**src/rtl/sram_arbiter.sv**
```systemverilog
// Two-port arbiter in front of a single packet-SRAM controller port: round robin, full/empty rejection, completion watchdog.
// Define SRAM_ARB_HOST_PRIO_EN to make the host (port 0) win every tie instead of alternating.
module sram_arbiter #(
  parameter int DW             = 16,
  parameter int TIMEOUT_CYCLES = 1024,
  parameter int TW             = 11
) (
  input  logic          clk,
  input  logic          reset,
  input  logic          s0_read,
  input  logic          s0_write,
  input  logic [DW-1:0] s0_wdata,
  output logic [DW-1:0] s0_rdata,
  output logic          s0_hint,
  output logic          s0_err,
  input  logic          s1_read,
  input  logic          s1_write,
  input  logic [DW-1:0] s1_wdata,
  output logic [DW-1:0] s1_rdata,
  output logic          s1_hint,
  output logic          s1_err,
  output logic          m_read,
  output logic          m_write,
  output logic [DW-1:0] m_wdata,
  input  logic [DW-1:0] m_rdata,
  input  logic          m_hint,
  input  logic          m_full,
  input  logic          m_empty,
  output logic          owner,
  output logic          busy,
  output logic          timeout_flag
);

  typedef enum logic [2:0] {IDLE, ISSUE, REJECT, ACK, GUARD} state_t;

  state_t        state_reg, state_next;
  logic          last_reg, last_next;
  logic          owner_reg, owner_next;
  logic          op_wr_reg, op_wr_next;
  logic          err_reg, err_next;
  logic [TW-1:0] cnt_reg, cnt_next;
  logic          m_read_reg, m_read_next;
  logic          m_write_reg, m_write_next;
  logic [DW-1:0] m_wdata_reg, m_wdata_next;
  logic [DW-1:0] rdata_reg [2];
  logic [DW-1:0] rdata_next [2];
  logic [1:0]    hint_reg, hint_next;
  logic [1:0]    serr_reg, serr_next;
  logic          busy_reg, busy_next;
  logic          tflag_reg, tflag_next;

  logic [1:0] req;
  logic [1:0] wr;
  logic       grant;

  assign req = {s1_read | s1_write, s0_read | s0_write};
  assign wr  = {s1_write, s0_write};

  always_comb begin
    state_next    = state_reg;
    last_next     = last_reg;
    owner_next    = owner_reg;
    op_wr_next    = op_wr_reg;
    err_next      = err_reg;
    cnt_next      = cnt_reg;
    m_read_next   = m_read_reg;
    m_write_next  = m_write_reg;
    m_wdata_next  = m_wdata_reg;
    rdata_next[0] = rdata_reg[0];
    rdata_next[1] = rdata_reg[1];
    tflag_next    = tflag_reg;
    grant         = 1'b0;

    case (state_reg)
      IDLE: begin
        if (|req) begin
          if (req == 2'b11) begin
`ifdef SRAM_ARB_HOST_PRIO_EN
            grant = 1'b0;
`else
            grant = ~last_reg;
`endif
          end else begin
            grant = req[1];
          end
          owner_next = grant;
          op_wr_next = wr[grant];
          if (wr[grant] ? m_full : m_empty) begin
            state_next = REJECT;
          end else begin
            state_next   = ISSUE;
            m_wdata_next = grant ? s1_wdata : s0_wdata;
            m_write_next = wr[grant];
            m_read_next  = ~wr[grant];
            cnt_next     = '0;
          end
        end
      end
      ISSUE: begin
        // A hint arriving on the last allowed cycle still counts as success.
        if (m_hint) begin
          m_read_next  = 1'b0;
          m_write_next = 1'b0;
          err_next     = 1'b0;
          if (!op_wr_reg) rdata_next[owner_reg] = m_rdata;
          state_next   = ACK;
        end else if (cnt_reg == TW'(TIMEOUT_CYCLES - 1)) begin
          m_read_next  = 1'b0;
          m_write_next = 1'b0;
          err_next     = 1'b1;
          tflag_next   = 1'b1;
          if (!op_wr_reg) rdata_next[owner_reg] = '1;
          state_next   = ACK;
        end else begin
          cnt_next = cnt_reg + 1'b1;
        end
      end
      REJECT: begin
        err_next   = 1'b1;
        state_next = ACK;
      end
      ACK: begin
        last_next  = owner_reg;
        state_next = GUARD;
      end
      GUARD:   state_next = IDLE;
      default: state_next = IDLE;
    endcase

    hint_next = 2'b00;
    if (state_next == ACK) hint_next[owner_next] = 1'b1;
    serr_next = hint_next & {2{err_next}};
    busy_next = (state_next != IDLE);
  end

  always_ff @(posedge clk or posedge reset) begin
    if (reset) begin
      state_reg    <= IDLE;
      last_reg     <= 1'b1;
      owner_reg    <= 1'b0;
      op_wr_reg    <= 1'b0;
      err_reg      <= 1'b0;
      cnt_reg      <= '0;
      m_read_reg   <= 1'b0;
      m_write_reg  <= 1'b0;
      m_wdata_reg  <= '0;
      rdata_reg[0] <= '0;
      rdata_reg[1] <= '0;
      hint_reg     <= 2'b00;
      serr_reg     <= 2'b00;
      busy_reg     <= 1'b0;
      tflag_reg    <= 1'b0;
    end else begin
      state_reg    <= state_next;
      last_reg     <= last_next;
      owner_reg    <= owner_next;
      op_wr_reg    <= op_wr_next;
      err_reg      <= err_next;
      cnt_reg      <= cnt_next;
      m_read_reg   <= m_read_next;
      m_write_reg  <= m_write_next;
      m_wdata_reg  <= m_wdata_next;
      rdata_reg[0] <= rdata_next[0];
      rdata_reg[1] <= rdata_next[1];
      hint_reg     <= hint_next;
      serr_reg     <= serr_next;
      busy_reg     <= busy_next;
      tflag_reg    <= tflag_next;
    end
  end

  assign s0_rdata     = rdata_reg[0];
  assign s1_rdata     = rdata_reg[1];
  assign s0_hint      = hint_reg[0];
  assign s1_hint      = hint_reg[1];
  assign s0_err       = serr_reg[0];
  assign s1_err       = serr_reg[1];
  assign m_read       = m_read_reg;
  assign m_write      = m_write_reg;
  assign m_wdata      = m_wdata_reg;
  assign owner        = owner_reg;
  assign busy         = busy_reg;
  assign timeout_flag = tflag_reg;

endmodule

```
**config.mk**
```make
export PLATFORM = asap7
export DESIGN_NAME = sram_arbiter
export DESIGN_NICKNAME = d
export VERILOG_FILES = /design/src/rtl/sram_arbiter.sv
export SDC_FILE = /design/constraint.sdc
export NUM_CORES = 1
export LEC_CHECK = 0
export BUFFER_PORTS_ARGS = -buffer_cell BUFx2_ASAP7_75t_R
export CELL_PAD_IN_SITES_DETAIL_PLACEMENT = 0
export CELL_PAD_IN_SITES_GLOBAL_PLACEMENT = 2
export CORE_UTILIZATION = 36
export CORNER = BC
export CTS_CLUSTER_DIAMETER = 40
export CTS_CLUSTER_SIZE = 16
export DETAILED_ROUTE_END_ITERATION = 10
export HOLD_SLACK_MARGIN = 12.0
export PLACE_DENSITY_LB_ADDON = 0.1
export SYNTH_ARGS = -nofsm -noshare
export SYNTH_HDL_FRONTEND = slang
export SYNTH_SLANG_ARGS = --single-unit
```
**constraint.sdc**
```tcl
# times in ps, capacitances in fF
create_clock -name clk -period 340 [get_ports clk]
set_clock_uncertainty 15 [all_clocks]
set_input_delay 51 -clock clk [delete_from_list [all_inputs] [get_ports clk]]
set_output_delay 51 -clock clk [all_outputs]
set_load 5 [all_outputs]
```
**asap7_excerpts/config.mk**
```make
# Excerpt of asap7/config.mk
# The design's config.mk overrides what is set with ?=.
export DONT_USE_CELLS          = *x1p*_ASAP7* *xp*_ASAP7*
export DONT_USE_CELLS          += SDF* ICG*
export MIN_ROUTING_LAYER       ?= M2
export MIN_CLK_ROUTING_LAYER   ?= M4
export MAX_ROUTING_LAYER       ?= M7
```
**asap7_excerpts/tech.lef**
```lef
# Excerpt of asap7/lef/asap7_tech_1x_201209.lef
LAYER M1
  TYPE ROUTING ;
  DIRECTION VERTICAL ;
  PITCH 0.036 ;
  WIDTH 0.018 ;
END M1
LAYER M2
  TYPE ROUTING ;
  DIRECTION HORIZONTAL ;
  WIDTH 0.018 ;
  PITCH 0.045 0.036 ;
END M2
LAYER M3
  TYPE ROUTING ;
  DIRECTION VERTICAL ;
  PITCH 0.036 ;
  WIDTH 0.018 ;
END M3
LAYER M4
  TYPE ROUTING ;
  DIRECTION HORIZONTAL ;
  PITCH 0.048 ;
  WIDTH 0.024 ;
END M4
LAYER M5
  TYPE ROUTING ;
  DIRECTION VERTICAL ;
  PITCH 0.048 ;
  WIDTH 0.024 ;
END M5
LAYER M6
  TYPE ROUTING ;
  DIRECTION HORIZONTAL ;
  PITCH 0.064 ;
  WIDTH 0.032 ;
END M6
LAYER M7
  TYPE ROUTING ;
  DIRECTION VERTICAL ;
  PITCH 0.064 ;
  WIDTH 0.032 ;
  TYPE ROUTING ;
  DIRECTION VERTICAL ;
END M7
# Excerpt of asap7/lef/asap7sc7p5t_28_R_1x_220121a.lef
SITE asap7sc7p5t
  CLASS CORE ;
  SIZE 0.054 BY 0.270 ;
END asap7sc7p5t
```
**asap7_excerpts/setRC.tcl**
```tcl
# Excerpt of asap7/setRC.tcl
# kohm/um and fF/um, for estimates until the routed wires are extracted.
set_layer_rc -layer M2 -resistance 4.62311E-02 -capacitance 1.84542E-01
set_layer_rc -layer M3 -resistance 3.63251E-02 -capacitance 1.53955E-01
set_layer_rc -layer M4 -resistance 2.03083E-02 -capacitance 1.89434E-01
set_layer_rc -layer M5 -resistance 1.93005E-02 -capacitance 1.71593E-01
set_layer_rc -layer M6 -resistance 1.18619E-02 -capacitance 1.76146E-01
set_layer_rc -layer M7 -resistance 1.25311E-02 -capacitance 1.47030E-01
set_wire_rc -signal -resistance 3.23151E-02 -capacitance 1.73323E-01
set_wire_rc -clock -resistance 5.13971E-02 -capacitance 1.44549E-01
```
**asap7_excerpts/cells.lib**
```liberty
/* An excerpt, not the whole library; the values are those that the flow read. It holds, for a
   selection of cell families, the type with the most instances after synthesis of the first run.
   Some cells of the worst setup path after layout of the first run are included. Delay tables are
   given for some arcs of that path. Where several tables fit an arc's edges, the slowest sets its
   delay; tables that set no delay on this path are left out. Further tables are examples, with
   their first few index points only. Units and nominal conditions, the same in each file, are given
   once. Other cells, attributes and tables are omitted. */
/* asap7/lib/NLDM/asap7sc7p5t_AO_RVT_FF_nldm_211120.lib.gz */
library (asap7sc7p5t_AO_RVT_FF_nldm_211120) {
  delay_model : table_lookup;
  capacitive_load_unit (1,ff);
  leakage_power_unit : "1pW";
  time_unit : "1ps";
  voltage_unit : "1V";
  nom_temperature : 0;
  nom_voltage : 0.77;
  operating_conditions (PVT_0P77V_0C) {
    process : 1;
    temperature : 0;
    voltage : 0.77;
  }
  lu_table_template (delay_template_7x7_x1) {
    variable_1 : input_net_transition;
    variable_2 : total_output_net_capacitance;
  }
  power_lut_template (power_template_7x7_x1) {
    variable_1 : input_transition_time;
    variable_2 : total_output_net_capacitance;
  }
  cell (AOI21x1_ASAP7_75t_R) {
    area : 0.11664;
    leakage_power () {
      value : 80.7926;
    }
    pin (Y) {
      direction : output;
      function : "(!A1 * !B) + (!A2 * !B)";
      internal_power () {
        related_pin : "B";
        when : "(!A1 * !A2)";
        rise_power (power_template_7x7_x1) {
          index_1 ("5, 10");
          index_2 ("0.36, 0.72");
          values ( \
            "0.3248, 0.329582", \
            "0.319334, 0.321987" \
          );
        }
      }
    }
    pin (A1) {
      direction : input;
      capacitance : 1.23979;
    }
    pin (A2) {
      direction : input;
      capacitance : 1.08977;
    }
    pin (B) {
      direction : input;
      capacitance : 1.24162;
    }
  }
  cell (AOI22x1_ASAP7_75t_R) {
    area : 0.1458;
    pin (Y) {
      direction : output;
      function : "(!A1 * !B1) + (!A1 * !B2) + (!A2 * !B1) + (!A2 * !B2)";
      timing () {
        related_pin : "A2";
        timing_sense : negative_unate;
        timing_type : combinational;
        when : "(A1 * !B1 * B2)";
        cell_rise (delay_template_7x7_x1) {
          index_1 ("5, 10, 20, 40, 80, 160, 320");
          index_2 ("0.72, 1.44, 2.88, 5.76, 11.52, 23.04, 46.08");
          values ( \
            "8.3588, 10.314, 14.0665, 21.452, 36.1019, 65.2797, 123.576", \
            "9.84388, 11.6912, 15.4806, 22.9356, 37.6025, 66.7797, 125.049", \
            "12.3143, 14.6556, 18.6225, 25.9836, 40.6921, 69.8301, 128.122", \
            "15.7947, 18.8215, 23.9511, 32.3951, 47.1632, 76.4916, 134.293", \
            "20.6173, 24.5355, 31.0915, 42.2538, 59.7625, 89.0254, 146.912", \
            "27.6393, 32.6268, 41.1018, 55.6657, 78.5849, 114.418, 173.787", \
            "38.2919, 44.5603, 55.6535, 73.7382, 104.24, 150.652, 223.837" \
          );
        }
      }
    }
    pin (A1) {
      direction : input;
      capacitance : 1.19891;
    }
    pin (A2) {
      direction : input;
      capacitance : 1.33496;
    }
    pin (B1) {
      direction : input;
      capacitance : 1.10319;
    }
    pin (B2) {
      direction : input;
      capacitance : 1.24856;
    }
  }
}
/* asap7/lib/NLDM/asap7sc7p5t_INVBUF_RVT_FF_nldm_220122.lib.gz */
library (asap7sc7p5t_INVBUF_RVT_FF_nldm_211120) {
  cell (INVx1_ASAP7_75t_R) {
    area : 0.04374;
    leakage_power () {
      value : 32.6162;
    }
    pin (Y) {
      direction : output;
      function : "!A";
    }
    pin (A) {
      direction : input;
      capacitance : 0.683716;
    }
  }
}
/* asap7/lib/NLDM/asap7sc7p5t_SIMPLE_RVT_FF_nldm_211120.lib.gz */
library (asap7sc7p5t_SIMPLE_RVT_FF_nldm_250407) {
  lu_table_template (delay_template_7x7) {
    variable_1 : input_net_transition;
    variable_2 : total_output_net_capacitance;
  }
  cell (NOR2x1_ASAP7_75t_R) {
    area : 0.08748;
    cell_leakage_power : 45.8729;
    leakage_power () {
      value : 45.8729;
    }
    pin (Y) {
      direction : output;
      function : "(!A * !B)";
    }
    pin (A) {
      direction : input;
      capacitance : 1.08944;
    }
    pin (B) {
      direction : input;
      capacitance : 1.10419;
    }
  }
  cell (OR5x1_ASAP7_75t_R) {
    area : 0.11664;
    pin (Y) {
      direction : output;
      function : "(A) + (B) + (C) + (D) + (E)";
      timing () {
        related_pin : "E";
        timing_sense : positive_unate;
        timing_type : combinational;
        cell_fall (delay_template_7x7) {
          index_1 ("5, 10, 20, 40, 80, 160, 320");
          index_2 ("0.72, 1.44, 2.88, 5.76, 11.52, 23.04, 46.08");
          values ( \
            "31.5083, 34.6834, 39.835, 48.3359, 63.0679, 90.3514, 143.77", \
            "32.3439, 35.5111, 40.6736, 49.1681, 63.9006, 91.1815, 144.6", \
            "33.7983, 36.968, 42.1233, 50.6051, 65.3382, 92.6386, 146.06", \
            "36.176, 39.3605, 44.5211, 53.0345, 67.7755, 95.0875, 148.482", \
            "39.1863, 42.4702, 47.7857, 56.4203, 71.3412, 98.781, 152.188", \
            "43.464, 46.8916, 52.3713, 61.2829, 76.4368, 104.05, 157.606", \
            "50.9656, 54.6716, 60.5459, 69.905, 85.5438, 113.487, 167.243" \
          );
        }
      }
    }
    pin (A) {
      direction : input;
      capacitance : 0.56734;
    }
    pin (B) {
      direction : input;
      capacitance : 0.522478;
    }
    pin (C) {
      direction : input;
      capacitance : 0.520474;
    }
    pin (D) {
      direction : input;
      capacitance : 0.52088;
    }
    pin (E) {
      direction : input;
      capacitance : 0.561649;
    }
  }
}
/* asap7/lib/NLDM/asap7sc7p5t_SEQ_RVT_FF_nldm_220123.lib */
library (asap7sc7p5t_SEQ_RVT_FF_nldm_220123) {
  lu_table_template (delay_template_7x7) {
    variable_1 : input_net_transition;
    variable_2 : total_output_net_capacitance;
  }
  power_lut_template (passive_power_template_7x1) {
    variable_1 : input_transition_time;
  }
  cell (DFFASRHQNx1_ASAP7_75t_R) {
    area : 0.37908;
    leakage_power () {
      value : 190.671;
    }
    pin (QN) {
      direction : output;
      function : "IQN";
      timing () {
        related_pin : "CLK";
        timing_sense : non_unate;
        timing_type : rising_edge;
        cell_fall (delay_template_7x7) {
          index_1 ("5, 10, 20, 40, 80, 160, 320");
          index_2 ("0.72, 1.44, 2.88, 5.76, 11.52, 23.04, 46.08");
          values ( \
            "36.5224, 40.4407, 46.7566, 56.3899, 71.9257, 99.6584, 153.253", \
            "38.0546, 41.9779, 48.2945, 57.9249, 73.4601, 101.169, 154.744", \
            "40.8568, 44.7739, 51.0991, 60.73, 76.2625, 103.966, 157.508", \
            "45.0069, 48.9207, 55.2367, 64.8754, 80.4174, 108.155, 161.747", \
            "50.5199, 54.4289, 60.7485, 70.3828, 85.9414, 113.695, 167.257", \
            "57.7569, 61.6462, 67.9493, 77.5765, 93.1119, 120.851, 174.49", \
            "66.8251, 70.6945, 76.9778, 86.5942, 102.135, 129.85, 183.41" \
          );
        }
      }
    }
    pin (CLK) {
      direction : input;
      capacitance : 0.503152;
      internal_power () {
        when : "(!D * !RESETN * !SETN * !QN)";
        rise_power (passive_power_template_7x1) {
          index_1 ("5, 10, 20");
          values ( \
            "0.3345, 0.32966, 0.324972" \
          );
        }
      }
    }
    pin (D) {
      direction : input;
      capacitance : 0.623429;
    }
    pin (RESETN) {
      direction : input;
      capacitance : 0.802909;
    }
    pin (SETN) {
      direction : input;
      capacitance : 1.16446;
    }
    ff (IQN,IQNN) {
      clear : "!SETN";
      clocked_on : "CLK";
      next_state : "!D";
      preset : "!RESETN";
    }
  }
}
```
# The excerpt's cells in the synthesized netlist of the first run
# synth_cell_usage
lib_cell,n,total_area_um2
INVx1,82,3.587
DFFASRHQNx1,74,28.052
AOI21x1,43,5.016
NOR2x1,34,2.974
AOI22x1,24,3.499
OR5x1,2,0.233
other types (26),155,16.184
total,414,59.545

# Slew, load and delay along the final worst setup path of the first run
# Extracted parasitics: loads include the wires, and delays are computed at the effective capacitance, not at the whole load.
# layout_launch
path_type,register -> register
launch_clock_arrival_ps,47.0
# layout_path_arcs
lib_cell,pins,edge_in_out,wire_delay_in_ps,in_slew_ps,load_cap_fF,arc_delay_ps
DFFASRHQNx1,CLK to QN,rise to fall,0.0,17.7,4.23,54.8
OR4x2,A to Y,fall to fall,0.4,35.0,3.84,40.6
OR5x1,E to Y,fall to fall,0.5,19.3,6.44,51.8
OA22x2,B1 to Y,fall to fall,1.1,41.9,3.73,30.2
OR3x1,C to Y,fall to fall,0.5,15.5,9.24,43.2
BUFx6f,A to Y,fall to fall,0.5,53.2,16.64,28.0
AOI22x1,A2 to Y,fall to rise,4.8,25.3,0.84,13.6
# layout_path_end
t_arrival_ps,317.1
required_time_ps,359.1
path_slack_ps,42.0

==> results of run 1 <==
## final timing paths
path                              from      endpoint  cells past startpoint
setup / recovery            cnt_reg[0]   s1_rdata[2]                      6
hold / removal             m_rdata[12]  s0_rdata[12]                      4
setup reg to reg            cnt_reg[0]   s1_rdata[2]                      6
hold reg to reg            s0_rdata[5]   s0_rdata[5]                      1
max in group asynchronous        reset    m_wdata[5]                      5
min in group asynchronous        reset   s1_rdata[4]                      4
## area by class of cell
type	instances	area [sq um]
multi-input combinational	232	25.4
tap	94	2.74
tie	74	3.24
inverter	82	3.60
sequential	74	28.1
clock inverter	2	0.190
timing repair buffer	144	10.7
fill	932	86.7
clock buffer	13	1.79
## cell families after synthesis
| logic type | share of synthesized area |
|---|---|
| buf+inv | 0.102 |
| simple gates | 0.150 |
| xor+xnor | 0.00269 |
| other cells | 0.000735 |
| compound gates | 0.274 |
| flops | 0.471 |
## metal layers
layer  routed length [um]  vias to the layer above
M2                    543                     2564
M7                      0                        -
M3                    635                      258
M4                    101                       69
M6                      0                        0
M1                      -                     1732
M5                     63                        0
## cell usage after synthesis
master / instances / share of area
OA21x2: 10 / 0.017
AND3x1: 12 / 0.018
INVx1: 82 / 0.060
OR4x2: 1 / 0.0020
DFFASRHQNx1: 74 / 0.47
OR2x2: 2 / 0.0029
BUFx12f: 2 / 0.0088
OR3x4: 1 / 0.0022
AOI21x1: 43 / 0.084
TIEHIx1: 1 / 0.00073
OA22x2: 1 / 0.0024
AO32x1: 4 / 0.0078
OR4x1: 1 / 0.0017
AO221x1: 4 / 0.0098
OR2x4: 1 / 0.0020
NAND2x1: 9 / 0.013
AND4x1: 17 / 0.029
AND5x1: 1 / 0.0020
AO31x2: 1 / 0.0039
BUFx2: 17 / 0.021
BUFx3: 3 / 0.0044
AOI22x1: 24 / 0.059
NOR2x1: 34 / 0.050
OR5x1: 2 / 0.0039
AND2x2: 10 / 0.015
OA211x2: 18 / 0.035
AO21x1: 19 / 0.028
XOR2x2: 1 / 0.0027
OR3x1: 6 / 0.0088
OA31x2: 4 / 0.015
OAI21x1: 6 / 0.012
BUFx6f: 3 / 0.0073
## tightest hold or removal path: stages
cell	delay, ps
BUFx2	11
BUFx2	14
NOR2x1	8
AOI21x1	6
## stage by stage
stage,instances,cell area [sq um],total power (W),utilization
floorplan,487,62.7,0.00134,-
global placement,677,72.1,0.00152,0.444
detailed placement,677,72.1,0.00153,0.444
CTS,712,75.5,0.00179,0.465
global route,715,75.7,0.00184,0.466
finish,715,75.7,0.00177,0.466
## power groups by stage
stage                     Sequential [W]  Combinational [W]  Clock, W
after floorplan                 0.000613           0.000725         0
after global placement          0.000633           0.000885         0
after detailed placement        0.000634           0.000892         0
after CTS                       0.000625           0.000898  0.000264
after global routing            0.000634           0.000935  0.000274
final                           0.000623           0.000891  0.000261
## what timing repair did
item,CTS,global route
hold endpoints to repair,54,3
gates resized for setup,0,0
hold buffers,20,3
==> flow_metrics.env, run 1 <==
export IMPL_path_delay_family="simple AND/OR/NAND/NOR gates"
export IMPL_layout_commonest_cell="BUFx2"
export IMPL_internal_power_w=0.000992
export IMPL_core_area_sq_um=162
export IMPL_root_buffer="BUFx4"
export IMPL_start_util=0.367
export IMPL_antenna_cells=0
export IMPL_p_clk_frac=0.147
export IMPL_grtUsagem2=0.177
export IMPL_hp_class="in -> reg"
export IMPL_ys_ff_latch=74
export IMPL_clk_latency_ps=47
export IMPL_globalRoutem3Util=0.143
export IMPL_globalplace_congestion=0.546
export IMPL_combinationalPowerShare=0.502
export IMPL_hold_viol=0
export IMPL_rsz0062_at_grt="no"
export IMPL_path_class="reg -> reg"
export IMPL_required_ps=359
export IMPL_htreeDepth=3
export IMPL_die_h_um=14.9
export IMPL_maxSlewViolCount=0
export IMPL_swShare=0.441
export IMPL_use_m4=0.0229
export IMPL_cp_buffers_inverters=1
export IMPL_drc=0
export IMPL_synth_cell_type_count=32
export IMPL_tightest_slew_ps=130
export IMPL_fp_dieW_um=14.9
export IMPL_final_cell_mix="136 x BUFx2, 81 x INVx1, 74 x DFFASRHQNx1, 74 x TIEHIx1, 43 x AOI21x1"
export IMPL_port_buffers=113
export IMPL_pwr_share_seq=0.351
export IMPL_postRouteAntennaNets=0
export IMPL_cts_setup_buffers=0
export IMPL_avgSynthCellArea_sq_um=0.144
export IMPL_reg2reg_slack_ps=42
export IMPL_viasPerCell=6.47
export IMPL_wl_per_cell_um=1.88
export IMPL_slew_headroom=0.595
export IMPL_crit_arrival_ps=317
export IMPL_vdd_ir_drop_max_v=0.00393
export IMPL_cts_tree="done"
export IMPL_finalWirelength_um=1340
export IMPL_numCtsBuffers=9
export IMPL_cpMaxStageDelayCell="DFFASRHQNx1"
export IMPL_ys_seq_area_frac=0.471
export IMPL_max_freq_ghz=3.36
export IMPL_leakage_nw=36.5
export IMPL_cp_start_kind="flip-flop"
export IMPL_vias=4623
export IMPL_drive_above_1_share=0.338
export IMPL_final_setup_tns_ps=0
export IMPL_p_per_area_nw_per_um2=23400
export IMPL_crit_path_end_kind="flip-flop"
export IMPL_cp_max_fo=11
export IMPL_power_switching_w=0.000783
export IMPL_grt_first_pass_wirelength_um=2180
export IMPL_ys_warnings_count=1
export IMPL_synthToLayoutAreaGrowth_pct=27.2
export IMPL_setup_slack_ps=42.0
export IMPL_rows=47
export IMPL_final_nets=674
export IMPL_synth_area_sq_um=59.5
export IMPL_drtIter0Drc=142
export IMPL_period_share=0.877
export IMPL_hpwl_um=1000
export IMPL_maxCapViolations=0
export IMPL_status="completed"
export IMPL_grt_total_usage=0.0760
export IMPL_grt_busiest_layer="M2"
export IMPL_cts_max_path_buffers=2
export IMPL_grt_pass1_vias=4381
export IMPL_finalSetupViolCount=0
export IMPL_clk_pin_slew_ps=18
export IMPL_fin_hold_ws_ps=13.3
export IMPL_grt_max_degree=28
export IMPL_worstPathCellList="OR4x2 -> OR5x1 -> OA22x2 -> OR3x1 -> BUFx6f -> AOI22x1"
export IMPL_pre_cts_slack_ps=47.2
export IMPL_clock_sinks=74
export IMPL_slowest_delay_ps=55
export IMPL_dieArea_sq_um=221
export IMPL_dr_pass1_iters=5
export IMPL_fin_crit_ps=298
export IMPL_synthCells=414
export IMPL_grt_overflow_total=0
export IMPL_io_pin_count=114
Note: power is estimated with default switching activity, not from simulation.
==> run 2: changes to the inputs <==
==> constraint.sdc (replaced) <==
# times in ps, capacitances in fF
create_clock -name clk -period 330 [get_ports clk]
set_clock_uncertainty 15 [all_clocks]
set_input_delay 49.5 -clock clk [delete_from_list [all_inputs] [get_ports clk]]
set_output_delay 49.5 -clock clk [all_outputs]
set_load 5 [all_outputs]
==> flow_metrics.env, run 2 (synthesized netlist as in run 1, its figures left out) <==
export IMPL_numCtsBuffers=9
export IMPL_final_setup_tns_ps=0
export IMPL_wl_per_cell_um=1.84
export IMPL_max_freq_ghz=3.54
export IMPL_period_share=0.856
export IMPL_drtIter0Drc=157
export IMPL_clock_sinks=74
export IMPL_fp_dieW_um=14.9
export IMPL_hold_viol=0
export IMPL_m2Wirelength_um=542
export IMPL_fin_hold_ws_ps=13.8
export IMPL_maxSlewViolCount=0
export IMPL_rows=47
export IMPL_htreeDepth=3
export IMPL_p_per_area_nw_per_um2=23700
export IMPL_grt_total_usage=0.0748
export IMPL_vias=4510
export IMPL_clk_latency_ps=48
export IMPL_leakage_nw=36.1
export IMPL_internal_power_w=0.000992
export IMPL_maxCapViolations=0
export IMPL_grt_overflow_total=0
export IMPL_path_class="reg -> reg"
export IMPL_finalSetupViolCount=0
export IMPL_antenna_cells=0
export IMPL_viasPerCell=6.26
export IMPL_port_buffers=113
export IMPL_postRouteAntennaNets=0
export IMPL_dr_wl_m3_um=621
export IMPL_swShare=0.447
export IMPL_hpwl_um=995
export IMPL_wl_m4_um=97
export IMPL_dr_pass1_iters=4
export IMPL_cp_max_fo=16
export IMPL_final_nets=679
export IMPL_root_buffer="BUFx4"
export IMPL_cts_max_path_buffers=2
export IMPL_synthToLayoutAreaGrowth_pct=27.2
export IMPL_required_ps=348
export IMPL_core_area_sq_um=162
export IMPL_grt_pass1_vias=4337
export IMPL_layout_commonest_cell="BUFx2"
export IMPL_finalWirelength_um=1330
export IMPL_crit_arrival_ps=301
export IMPL_io_pin_count=114
export IMPL_cp_start_kind="flip-flop"
export IMPL_hp_class="in -> reg"
export IMPL_power_switching_w=0.000803
export IMPL_clk_pin_slew_ps=18
export IMPL_rsz0062_at_grt="no"
export IMPL_grt_first_pass_wirelength_um=2140
export IMPL_combinationalPowerShare=0.509
export IMPL_status="completed"
export IMPL_p_total_w=0.00180
export IMPL_cts_resized=0
export IMPL_slew_headroom=0.586
export IMPL_die_h_um=14.9
export IMPL_drc=0
export IMPL_vdd_ir_drop_max_v=0.00466
export IMPL_fin_crit_ps=282
export IMPL_p_clk_frac=0.133
export IMPL_cts_tree="done"
export IMPL_pwr_share_seq=0.358
export IMPL_grt_max_degree=36
export IMPL_dieArea_sq_um=221
export IMPL_drive_above_1_share=0.343
export IMPL_start_util=0.367
export IMPL_final_cell_mix="143 x BUFx2, 81 x INVx1, 74 x DFFASRHQNx1, 74 x TIEHIx1, 43 x AOI21x1"
export IMPL_tightest_slew_ps=132
export IMPL_crit_path_end_kind="flip-flop"
export IMPL_globalplace_congestion=0.554
[run 2: cell count changes in the layout (fill, tap and decap cells not counted), sizes merged]
cell  change
BUF       +4
INV       +1
[run 2: power by group through the flow]
stage	clock (W)	combinational [W]	sequential (W)
3_3_place_gp	0	0.000908	0.000652
3_5_place_dp	0	0.000912	0.000654
2_1_floorplan	0	0.000747	0.000631
6_report	0.000239	0.000913	0.000642
5_1_grt	0.000255	0.000958	0.000652
4_1_cts	0.000243	0.000920	0.000644
[run 2: through the flow]
step	cells	util	instance area, sq um	setup slack (ps)
finish	720	0.466	75.7	47.5
global route	720	0.466	75.7	40.3
CTS	716	0.464	75.4	49.6
detailed placement	676	0.443	71.9	52.6
global placement	676	0.443	71.9	55.3
floorplan	487	-	62.7	70.8
[run 2: layout make-up]
type,count,area (sq um)
well taps,94,2.74
multi-input cells,232,25.4
inverters,82,3.60
fillers,898,86.7
clock buffers,12,1.46
tie cells,74,3.24
repair buffers,149,11.0
clock inverters,3,0.262
flip-flops and latches,74,28.1
[run 2: metal layers]
metal | track usage | vias to the layer above
M1 | - | 1742
M4 | 0.0254 | 70
M7 | 0 | -
M2 | 0.168 | 2482
M5 | 0.0319 | 2
M6 | 0 | 0
M3 | 0.143 | 214
[run 2: final timing paths]
kind                        startpoint  cells past startpoint            to  slack (ps)
hold / removal             m_rdata[10]                      4  s1_rdata[10]          14
max in group asynchronous        reset                      4  s0_rdata[13]         201
setup / recovery            cnt_reg[0]                      6   s1_rdata[2]          48
setup reg to reg            cnt_reg[0]                      6   s1_rdata[2]          48
min in group asynchronous        reset                      3   s1_rdata[4]          21
hold reg to reg            s1_rdata[2]                      1   s1_rdata[2]          24
[run 2: what timing repair did]
action / 4_1_cts / 5_1_grt
endpoints found under the hold margin: 34 / 4
setup buffers: 0 / 0
hold buffers: 25 / 4
[run 2: critical path, cell delays in order, from the launching register on]
cell,delay [ps]
DFFASRHQNx1,55
OR4x2,40
OR5x1,52
OA22x2,30
OR3x1,22
BUFx3,31
AOI22x1,17
